### config.mk
export PLATFORM = ihp-sg13g2
export DESIGN_NAME = pipe_hazard_ctrl
export DESIGN_NICKNAME = d
export VERILOG_FILES = /design/src/rtl/pipe_hazard_ctrl.sv
export SDC_FILE = /design/constraint.sdc
export NUM_CORES = 1
export LEC_CHECK = 0
export ABC_AREA = 1
export ABC_CLOCK_PERIOD_IN_PS = 1900
export BUFFER_PORTS_ARGS = -buffer_cell sg13g2_buf_2
export CORE_ASPECT_RATIO = 0.6
export CORE_MARGIN = 35
export CORE_UTILIZATION = 30
export DETAILED_ROUTE_END_ITERATION = 6
export GPL_TIMING_DRIVEN = 0
export PLACE_DENSITY_LB_ADDON = 0.1
export SYNTH_ARGS = -nofsm -noshare
export SYNTH_HDL_FRONTEND = slang
export SYNTH_SLANG_ARGS = --single-unit
### constraint.sdc
create_clock -name clk -period 1.9 [get_ports clk]
set_input_delay 0 -clock clk [delete_from_list [all_inputs] [get_ports clk]]
set_output_delay 0 -clock clk [all_outputs]
set_load 0.005 [all_outputs]
### src/rtl/pipe_hazard_ctrl.sv
// Pipeline hazard controller: load-use stalls, taken-branch squash and a
// fixed-length mult/div front-end stall, plus a saturating stall-cycle counter.
module pipe_hazard_ctrl #(
  parameter int unsigned MD_LAT = 32
) (
  input  logic        clk,
  input  logic        rst,
  input  logic [4:0]  id_rs,
  input  logic [4:0]  id_rt,
  input  logic        id_uses_rs,
  input  logic        id_uses_rt,
  input  logic        ex_memread,
  input  logic [4:0]  ex_rt,
  input  logic        branch_taken,
  input  logic        md_start,
  output logic        pc_en,
  output logic        ifid_en,
  output logic        ifid_flush,
  output logic        idex_bubble,
  output logic        md_busy,
  output logic [15:0] stall_count
);

  localparam int unsigned MdCntW = 7;
  localparam int unsigned StallW = 16;

  typedef enum logic [1:0] {
    RUN     = 2'd0,
    LDSTALL = 2'd1,
    MDWAIT  = 2'd2
  } state_e;

  state_e              state_q, state_d;
  logic [MdCntW-1:0]   md_cnt_q, md_cnt_d;
  logic [StallW-1:0]   stall_cnt_q, stall_cnt_d;
  logic                luhaz;

  // Load in EX writes a register the ID instruction reads ($zero never hazards)
  assign luhaz = ex_memread & (ex_rt != 5'd0) &
                 ((id_uses_rs & (id_rs == ex_rt)) | (id_uses_rt & (id_rt == ex_rt)));

  assign stall_count = stall_cnt_q;

  always_ff @(posedge clk) begin
    if (rst) begin
      state_q     <= RUN;
      md_cnt_q    <= '0;
      stall_cnt_q <= '0;
    end else begin
      state_q     <= state_d;
      md_cnt_q    <= md_cnt_d;
      stall_cnt_q <= stall_cnt_d;
    end
  end

  always_comb begin
    state_d     = state_q;
    md_cnt_d    = md_cnt_q;
    pc_en       = 1'b1;
    ifid_en     = 1'b1;
    ifid_flush  = 1'b0;
    idex_bubble = 1'b0;
    md_busy     = 1'b0;

    if (rst) begin
      pc_en       = 1'b0;
      ifid_en     = 1'b0;
      ifid_flush  = 1'b1;
      idex_bubble = 1'b1;
      state_d     = RUN;
    end else begin
      unique case (state_q)
        RUN, LDSTALL: begin
          // LDSTALL already has a bubble in EX, so the hazard is gone
          if (branch_taken) begin
            ifid_flush  = 1'b1;
            idex_bubble = 1'b1;
            state_d     = RUN;
          end else if (luhaz && (state_q == RUN)) begin
            pc_en       = 1'b0;
            ifid_en     = 1'b0;
            idex_bubble = 1'b1;
            state_d     = LDSTALL;
          end else if (md_start) begin
            state_d  = MDWAIT;
            md_cnt_d = MdCntW'(MD_LAT - 1);
          end else begin
            state_d = RUN;
          end
        end
        MDWAIT: begin
          pc_en       = 1'b0;
          ifid_en     = 1'b0;
          idex_bubble = 1'b1;
          md_busy     = 1'b1;
          if (md_cnt_q == '0) begin
            state_d = RUN;
          end else begin
            md_cnt_d = md_cnt_q - MdCntW'(1);
          end
        end
        default: state_d = RUN;
      endcase
    end

    stall_cnt_d = stall_cnt_q;
    if (!rst && !pc_en && (stall_cnt_q != {StallW{1'b1}})) begin
      stall_cnt_d = stall_cnt_q + StallW'(1);
    end
  end

endmodule

==> flow_summary.yaml, run 1 <==
synth:
  synth.area.top_cells: "dfrbpq_1 (44%), nand2_1 (8.5%), a21oi_1 (6.5%), nand3_1 (6.1%), nor2_1 (5.4%)"
  avgSynthCellArea_um2: 13.52
  syn_inst: 208
  yosysTopAreaCell: "dfrbpq_1"
  ys_ff_latch: 25
  yosysWarnings: 1
  synth_area_um2: 2812
  yosysSeqAreaShare_pct: 43.55
  synth.distinct_cells: 26
  yosysTopAreaCellShare_pct: 43.55
power_and_ir_drop:
  max-vdd-ir-drop_uv: 3273
  power.density_nw_per_um2: 308.0
  swShare_pct: 18.89
  p_comb_share_pct: 11.8
  sequentialPowerShare_pct: 67.8
  clockPowerShare_pct: 20.3
  internal_power_mw: 0.8903
  power_switching_mw: 0.2074
  p_leak_nw: 345.4
placed_design:
  gp_congestion: 0.5070
  port_buffers: 42
  place_area_um2: 3404
  dp_cells: 279
  post-dp-hpwl_mm: 5.680
route:
  wl_metal4_um: 14
  dr.pass1.iters: 3
  wl_metal2_mm: 2.895
  antenna_left: 0
  via_count: 1503
  top_layer: "Metal5"
  dr.first_iter.drc_count: 73
  via_per_inst: 5.095
  drt_wl_total_mm: 6.807
  wl_metal3_mm: 3.895
  route.detailed.drc: 0
  post_drt_wl_per_cell_um: 23.07
setup_path:
  cp_top_family: "simple AND/OR/NAND/NOR gates"
  cp_max_fo: 8
  slowest_stage: "dfrbpq_2"
  path_buf_inv: 3
  r2r_cells: 13
  r2r_slack_ns: 0.21
  worstPathCellList: "nand2_2 > nor3_2 > nand4_1 > nor3_2 > nand4_1 > nor3_2 > nand3_1 > buf_4 > buf_8 > buf_4 > nand2_1 > nand2_2 > a21oi_1"
  cp.required_ns: 1.97
  crit_arrival_ns: 1.76
  crit_type: "flip-flop to flip-flop"
  cp-end-kind: "flip-flop"
  cp_common_cell: "nor3_2"
  r2r-end: "stall_count[8]$_SDFFE_PP0P_"
  critPathLaunchType: "flip-flop"
  r2r-start: "stall_count[0]$_SDFFE_PP0P_"
  slowest_delay_ns: 0.22
final_layout:
  drive_gt1_share_pct: 21.69
  final_cell_mix: "buf_2 (43), nand2_1 (32), inv_1 (30)"
  layout_commonest_cell: "buf_2"
  nFillCells: 607
  fin_cells: 295
  final_nets: 316
  antenna_cells: 0
  fin_area_um2: 3565
  area.growth.synth_to_final_pct: 26.77
floorplan:
  die-area_um2: 28270
  die_x_um: 195.0
  num_tap_cells: 0
  start_util_pct: 31.38
  num_rows: 19
  die_y_um: 145.0
  ios: 43
  core_area_um2: 8963
timing:
  finalCritPeriodShare_pct: 88.95
  rsz0062_at_grt: "no"
  hold_viol: 0
  fin_skew_ns: 0.004024
  setup_viol: 0
  slew_headroom_pct: 88.05
  drv_fanout: 0
  max_slew.worst_pin.slew_ns: 0.2997
  max_freq_ghz: 0.5917
  period_needed_ns: 1.690
  final_max_slew_viol_count: 0
min_path:
  holdPathStages: 4
  holdPathEnd: "stall_count[0]$_SDFFE_PP0P_"
  min_from: "rst"
  hp-class: "primary input to flip-flop"
clock_network:
  cts_hold_buffers: 0
  cts_root_buffer: "buf_4"
  clkSinkCount: 25
  cts_buffers: 5
  htree_num_levels: 2
  clk_pin_slew_ns: 0.05
  cts_tree: "built"
  clock_path_buffers: 2
  clk_latency_ns: 0.20
global_route:
  grt_usage_pct: 3.276
  first_global_vias: 1610
  antenna_found_initial: 0
  grt_overflow: 0
  grt_pass1_wl_mm: 10.33
  grt_max_degree: 9
status:
  outcome: "finished, final reports clean"
run:
  cap_violations: 0
[worst max path at each step]
stage,from,to,cells after the start
final,stall_count[0]$_SDFFE_PP0P_,stall_count[8]$_SDFFE_PP0P_,13
after floorplan,stall_count[0]$_SDFFE_PP0P_,stall_count[8]$_SDFFE_PP0P_,12
after detailed placement,stall_count[0]$_SDFFE_PP0P_,stall_count[8]$_SDFFE_PP0P_,13
after global routing,stall_count[0]$_SDFFE_PP0P_,stall_count[8]$_SDFFE_PP0P_,13
after CTS,stall_count[1]$_SDFFE_PP0P_,stall_count[8]$_SDFFE_PP0P_,13
after global placement,stall_count[0]$_SDFFE_PP0P_,stall_count[8]$_SDFFE_PP0P_,12
[cells by family after synthesis]
kind of cell | count (synthesis) | synth area share [%]
other | 1 | 0.2581
flip-flops | 25 | 43.55
XOR/XNOR | 9 | 4.645
AO/OA/AOI/OAI | 34 | 11.48
AND/OR/NAND/NOR | 104 | 31.87
buffers and inverters | 35 | 8.194
[tightest hold or removal path, delay by kind of cell]
kind | cells | cell delay [ns]
buffers and inverters | 2 | 0.12
AND/OR/NAND/NOR | 2 | 0.09
[metal layers]
metal | global-route usage [%] | vias to the layer above
Metal1 | - | 845
Metal2 | 6.053 | 648
Metal3 | 6.919 | 8
Metal4 | 0 | 2
Metal5 | 0 | -
[registers in the layout, summed over array words and instances (netlist names)]
signal,cells
md_cnt_q,7
stall_count,16
state_q,2
[timing repair]
action | CTS | global route
setup endpoints to repair | 7 | 13
pin swaps | 5 | 6
setup buffers | 5 | 3
resized for setup | 2 | 3
[cell type report]
| type | instances | area (um^2) | area share, % |
|---|---|---|---|
| clock buffers | 5 | 72.58 | 2.036 |
| clock inverters | 3 | 16.33 | 0.4580 |
| flip-flops and latches | 25 | 1228 | 34.45 |
| plain buffers | 5 | 61.69 | 1.730 |
| multi-input cells | 147 | 1354 | 37.96 |
| tie cells | 25 | 181.4 | 5.089 |
| inverters | 30 | 168.7 | 4.733 |
| repair buffers | 55 | 482.6 | 13.54 |
[Yosys cell counts]
cell type,instances
nand2_2,4
xor2_1,2
buf_2,1
o21ai_1,11
nand3_1,19
buf_1,2
nor2_1,21
nand3b_1,2
inv_1,27
dfrbpq_1,25
buf_8,1
nor2b_1,7
tiehi,1
and3_1,1
inv_2,3
a21o_1,1
nand2b_1,3
buf_4,1
xnor2_1,7
nor3_1,5
nand2_1,33
nor4_1,3
a21oi_1,20
nor3_2,3
a221oi_1,2
nand4_1,3
[power by group through the flow]
| stage | Clock [mW] | Combinational [mW] | Sequential (mW) |
|---|---|---|---|
| final | 0.223 | 0.130 | 0.745 |
| after global routing | 0.257 | 0.149 | 0.745 |
| after CTS | 0.239 | 0.131 | 0.744 |
| after detailed placement | 0 | 0.130 | 0.754 |
| after global placement | 0 | 0.127 | 0.754 |
| after floorplan | 0 | 0.0804 | 0.752 |
[per-stage QoR]
stage          hold slack (ns)  power (mW)  utilization (%)  setup TNS (ns)  setup slack [ns]
2_1_floorplan          0.03308      0.8327                -               0            0.3702
4_1_cts                0.03174       1.113            39.41               0          0.003318
5_1_grt                0.04350       1.152            39.78               0           0.02331
6_report               0.03853       1.098            39.78               0            0.2100
3_3_place_gp            0.2030      0.8806            37.57               0           0.04855
3_5_place_dp            0.2104      0.8846            37.98         -0.6588           -0.1241
No activity file was read; power rests on OpenSTA's default activity.
==> run 2, diff against run 1 <==
--- a/config.mk
+++ b/config.mk
@@ -13,6 +13,7 @@
 export CORE_UTILIZATION = 30
 export DETAILED_ROUTE_END_ITERATION = 6
 export GPL_TIMING_DRIVEN = 0
+export MAX_ROUTING_LAYER = Metal4
 export PLACE_DENSITY_LB_ADDON = 0.1
 export SYNTH_ARGS = -nofsm -noshare
 export SYNTH_HDL_FRONTEND = slang
==> run 2 against run 1 <==
Compared with the run above:
- sequential power about the same
- die area is the same
- cell area rose by 0.20%
- total power rose by 0.15%
- critical path type unchanged
- largest cell class unchanged
- largest power group unchanged
- highest routed layer is now Metal4
==> flow_summary.yaml, run 2 (synthesis gave the netlist of run 1 again) <==
status:
  outcome: "finished, final reports clean"
power_and_ir_drop:
  power.density_nw_per_um2: 307.8
  p_leak_nw: 345.1
  power_switching_mw: 0.2090
  sequentialPowerShare_pct: 67.7
  clockPowerShare_pct: 20.4
  max-vdd-ir-drop_uv: 3311
  internal_power_mw: 0.8902
  swShare_pct: 19.01
  p_comb_share_pct: 11.9
timing:
  fin_tns_setup_ns: 0
  max_freq_ghz: 0.5814
  setup_viol: 0
  slew_headroom_pct: 87.38
  whs_ns: 0.03795
  drv_fanout: 0
  rsz0062_at_grt: "no"
  finalCritPeriodShare_pct: 90.53
  final_max_slew_viol_count: 0
  max_slew.worst_pin.slew_ns: 0.3164
  hold_viol: 0
  fin_skew_ns: 0.005760
  period_needed_ns: 1.720
clock_network:
  cts_tree: "built"
  clkSinkCount: 25
  cts_hold_buffers: 0
  clk_latency_ns: 0.20
  clock_path_buffers: 2
  htree_num_levels: 2
  cts_root_buffer: "buf_4"
  clk_pin_slew_ns: 0.05
  cts_buffers: 5
route:
  drt_wl_total_mm: 6.834
  wl_metal3_mm: 3.920
  route.detailed.drc: 0
  antenna_left: 0
  wl_metal4_um: 42
  via_per_inst: 5.081
  dr.first_iter.drc_count: 79
  wl_metal2_mm: 2.872
  dr.pass1.iters: 4
  via_count: 1504
  post_drt_wl_per_cell_um: 23.09
final_layout:
  drive_gt1_share_pct: 21.62
  final_cell_mix: "buf_2 (43), nand2_1 (32), inv_1 (30)"
  largest_register_ffs: 16
  layout_commonest_cell: "buf_2"
  area.growth.synth_to_final_pct: 27.03
  antenna_cells: 0
  final_nets: 317
floorplan:
  die_y_um: 145.0
  num_rows: 19
  start_util_pct: 31.38
  ios: 43
  die-area_um2: 28270
  num_tap_cells: 0
  die_x_um: 195.0
  core_area_um2: 8963
global_route:
  grt_overflow: 0
  grt_pass1_wl_mm: 10.33
  first_global_vias: 1622
  grt_usage_pct: 4.529
  antenna_found_initial: 0
  grt_max_degree: 9
run:
  cap_violations: 0
setup_path:
  critPathLaunchType: "flip-flop"
  worstPathCellList: "nand2_2 > nor3_2 > nand4_1 > nor3_2 > nand4_1 > nor3_2 > nand3_1 > buf_4 > buf_8 > buf_4 > nand2_1 > nand2_2 > a21oi_1"
  slowest_stage: "dfrbpq_2"
  cp_max_fo: 8
  cp_top_family: "simple AND/OR/NAND/NOR gates"
  slowest_delay_ns: 0.22
  cp.required_ns: 1.97
  cp_common_cell: "nor3_2"
  path_buf_inv: 3
  r2r_slack_ns: 0.18
  cp-end-kind: "flip-flop"
  crit_type: "flip-flop to flip-flop"
  crit_arrival_ns: 1.79
placed_design:
  post-dp-hpwl_mm: 5.680
  port_buffers: 42
  gp_congestion: 0.6269
min_path:
  hp-class: "primary input to flip-flop"
[run 2: stage by stage]
stage               instances  power (mW)  setup slack, ns  util, %  instance area [um^2]
finish                    296       1.100           0.1799    39.86                  3573
global route              296       1.152          0.01537    39.86                  3573
CTS                       292       1.113         0.003318    39.41                  3533
detailed placement        279      0.8846          -0.1241    37.98                  3404
global placement          274      0.8806          0.04855    37.57                  3368
floorplan                 232      0.8327           0.3702        -                  2987
[run 2: tightest hold or removal path, stage by stage]
cell	delay, ns
buf_2	0.07
inv_2	0.05
nand3_1	0.05
nand2_1	0.04
[run 2: final cells by class]
| type | instances | area, um^2 |
|---|---|---|
| clock inverter | 3 | 16.33 |
| multi-input combinational | 147 | 1354 |
| timing repair buffer | 56 | 489.9 |
| tie | 25 | 181.4 |
| fill | 606 | 5391 |
| buffer | 5 | 61.69 |
| clock buffer | 5 | 72.58 |
| sequential | 25 | 1228 |
| inverter | 30 | 168.7 |
[run 2: path summary, 6_finish.rpt]
path	from	cells after the start	to
min	rst	4	stall_count[0]$_SDFFE_PP0P_
max	stall_count[0]$_SDFFE_PP0P_	13	stall_count[8]$_SDFFE_PP0P_
max reg2reg	stall_count[0]$_SDFFE_PP0P_	13	stall_count[8]$_SDFFE_PP0P_
min reg2reg	md_cnt_q[3]$_SDFFE_PP0P_	2	md_cnt_q[3]$_SDFFE_PP0P_
[run 2: power by group through the flow]
stage	clock network, mW	registers, mW	logic [mW]
floorplan	0	0.752	0.0804
global placement	0	0.754	0.127
detailed placement	0	0.754	0.130
CTS	0.239	0.744	0.131
global route	0.258	0.745	0.149
finish	0.224	0.745	0.130
[run 2: routing by layer]
metal   track usage (%)  part of all wire (%)  up-vias
Metal5                -                     0        -
Metal4                0                  0.61        0
Metal3            6.943                    57        6
Metal2            6.023                    42      652
Metal1                -                     -      846
[run 2: what timing repair did]
action / in CTS / in global routing
pin swaps: 5 / 6
endpoints found under the setup margin: 7 / 13
resized for setup: 2 / 3
setup buffers: 5 / 4
==> run 3, diff against run 2 <==
--- a/config.mk
+++ b/config.mk
@@ -8,7 +8,6 @@
 export ABC_AREA = 1
 export ABC_CLOCK_PERIOD_IN_PS = 1900
 export BUFFER_PORTS_ARGS = -buffer_cell sg13g2_buf_2
-export CORE_ASPECT_RATIO = 0.6
 export CORE_MARGIN = 35
 export CORE_UTILIZATION = 30
 export DETAILED_ROUTE_END_ITERATION = 6
==> run 3 against run 2 <==
Compared with the run above:
- die area fell by 1.6%
- register-to-register slack worse by 0.08 ns
- clock power about the same
- critical endpoint is now stall_count[6]$_SDFFE_PP0P_
- clock skew up 0.00071 ns
- flip-flop and latch count stayed put
- fmax shrank 4.4%
- utilization grew 2.3 points
- sequential power hardly changed
- largest power group unchanged
- total power is 0.17% lower
- cell area grew 3.4%
==> flow_summary.yaml, run 3 (synthesis gave the netlist of run 1 again) <==
floorplan:
  num_rows: 24
  die_y_um: 166.8
  ios: 43
  start_util_pct: 32.13
  die_x_um: 166.8
  core_area_um2: 8753
  die-area_um2: 27830
  num_tap_cells: 0
placed_design:
  port_buffers: 42
  gp_congestion: 0.6594
  pre_cts_ws_ns: -0.08530
  dp_cells: 279
  place_area_um2: 3404
  post-dp-hpwl_mm: 5.436
final_layout:
  final_nets: 335
  drive_gt1_share_pct: 20.06
  final_cell_mix: "buf_2 (44), buf_1 (33), nand2_1 (33)"
  antenna_cells: 0
  fin_area_um2: 3694
  layout_commonest_cell: "buf_2"
  largest_register_ffs: 16
  fin_cells: 314
  nFillCells: 567
  area.growth.synth_to_final_pct: 31.35
clock_network:
  clock_path_buffers: 2
  htree_num_levels: 2
  cts_root_buffer: "buf_4"
  cts_tree: "built"
  cts_hold_buffers: 0
  clk_latency_ns: 0.20
  cts_buffers: 5
  clk_pin_slew_ns: 0.05
  clkSinkCount: 25
route:
  post_drt_wl_per_cell_um: 21.44
  route.detailed.drc: 0
  antenna_left: 0
  dr.first_iter.drc_count: 63
  drt_wl_total_mm: 6.731
  wl_metal3_mm: 3.258
  wl_metal4_um: 96
  wl_metal2_mm: 3.377
  via_per_inst: 5.032
  top_layer: "Metal4"
  dr.pass1.iters: 4
  via_count: 1580
timing:
  setup_viol: 0
  period_needed_ns: 1.799
  finalCritPeriodShare_pct: 94.69
  final_max_slew_viol_count: 0
  max_freq_ghz: 0.5558
  fin_skew_ns: 0.006470
  slew_headroom_pct: 89.63
  fin_tns_setup_ns: 0
  max_slew.worst_pin.slew_ns: 0.2600
  fin_ws_ns: 0.1009
  drv_fanout: 0
  hold_viol: 0
global_route:
  first_global_vias: 1574
  grt_max_degree: 9
  grt_overflow: 0
  antenna_found_initial: 0
  grt_pass1_wl_mm: 9.799
  grt_usage_pct: 4.330
setup_path:
  slowest_delay_ns: 0.21
  slowest_stage: "dfrbpq_2"
  cp.required_ns: 1.97
  crit_arrival_ns: 1.87
  crit_type: "flip-flop to flip-flop"
  cp_common_cell: "buf_1"
  cp_max_fo: 4
  cp-end-kind: "flip-flop"
  critPathLaunchType: "flip-flop"
  worstPathCellList: "nand2_2 > nor3_2 > buf_1 > buf_1 > buf_1 > buf_1 > buf_1 > buf_1 > buf_1 > buf_1 > buf_1 > buf_1 > buf_1 > buf_1 > buf_1 > buf_1 > nand3_1 > a21oi_1 > nand2_1 > a21oi_1"
power_and_ir_drop:
  p_leak_nw: 326.7
  max-vdd-ir-drop_uv: 3835
  power.density_nw_per_um2: 297.1
  power_mw: 1.098
run:
  cap_violations: 0
status:
  outcome: "finished, final reports clean"
min_path:
  hp-class: "primary input to flip-flop"
-- run 3: changes by cell type in the layout (fill, tap and decap cells not counted) --
cell / previous run / this run
buf_4: 7 / 6
nand2_1: 32 / 33
buf_2: 43 / 44
nand2_2: 5 / 4
buf_1: 15 / 33
-- run 3: power by group --
part	internal (mW)	switching (mW)	total (mW)
Sequential	0.736	0.00841	0.744
Clock	0.102	0.120	0.223
Combinational	0.0541	0.0771	0.131
Total	0.892	0.206	1.10
-- run 3: area by class of cell --
type | instances | area (um^2) | share of cell area [%]
multi-input cells | 147 | 1350 | 36.54
flip-flops and latches | 25 | 1228 | 33.25
repair buffers | 74 | 615.1 | 16.65
tie cells | 25 | 181.4 | 4.912
inverters | 30 | 168.7 | 4.568
clock buffers | 5 | 72.58 | 1.965
plain buffers | 5 | 61.69 | 1.670
clock inverters | 3 | 16.33 | 0.4420
-- run 3: path summary, 6_finish.rpt --
| path | start | end | slack [ns] | cells after the start |
|---|---|---|---|---|
| max | stall_count[1]$_SDFFE_PP0P_ | stall_count[6]$_SDFFE_PP0P_ | 0.10 | 20 |
| max reg2reg | stall_count[1]$_SDFFE_PP0P_ | stall_count[6]$_SDFFE_PP0P_ | 0.10 | 20 |
| min reg2reg | md_cnt_q[6]$_SDFFE_PP0P_ | md_cnt_q[6]$_SDFFE_PP0P_ | 0.31 | 1 |
| min | rst | stall_count[0]$_SDFFE_PP0P_ | 0.04 | 4 |
-- run 3: critical path: cells and delay by family (launching register included) --
| family | cells | cell delay (ns) |
|---|---|---|
| compound gates | 2 | 0.16 |
| buf+inv | 14 | 0.98 |
| flops | 1 | 0.21 |
| simple gates | 4 | 0.33 |
-- run 3: through the flow --
step | util (%) | hold WS [ns]
6_report | 42.21 | 0.03943
5_1_grt | 42.21 | 0.04974
4_1_cts | 40.13 | 0.04351
3_5_place_dp | 38.89 | 0.2184
3_3_place_gp | 38.47 | 0.2162
2_1_floorplan | - | 0.03308
-- run 3: repair_timing --
| item | 4_1_cts | 5_1_grt |
|---|---|---|
| gates resized for setup | 3 | 0 |
| hold endpoints to repair | 0 | 0 |
| pin swaps | 5 | 6 |
| setup buffers | 2 | 25 |
| setup endpoints to repair | 7 | 11 |
-- run 3: metal layers --
layer	GRT usage (%)	vias up
Metal1	-	880
Metal2	7.143	684
Metal3	5.531	16
Metal4	0	0
Metal5	-	-
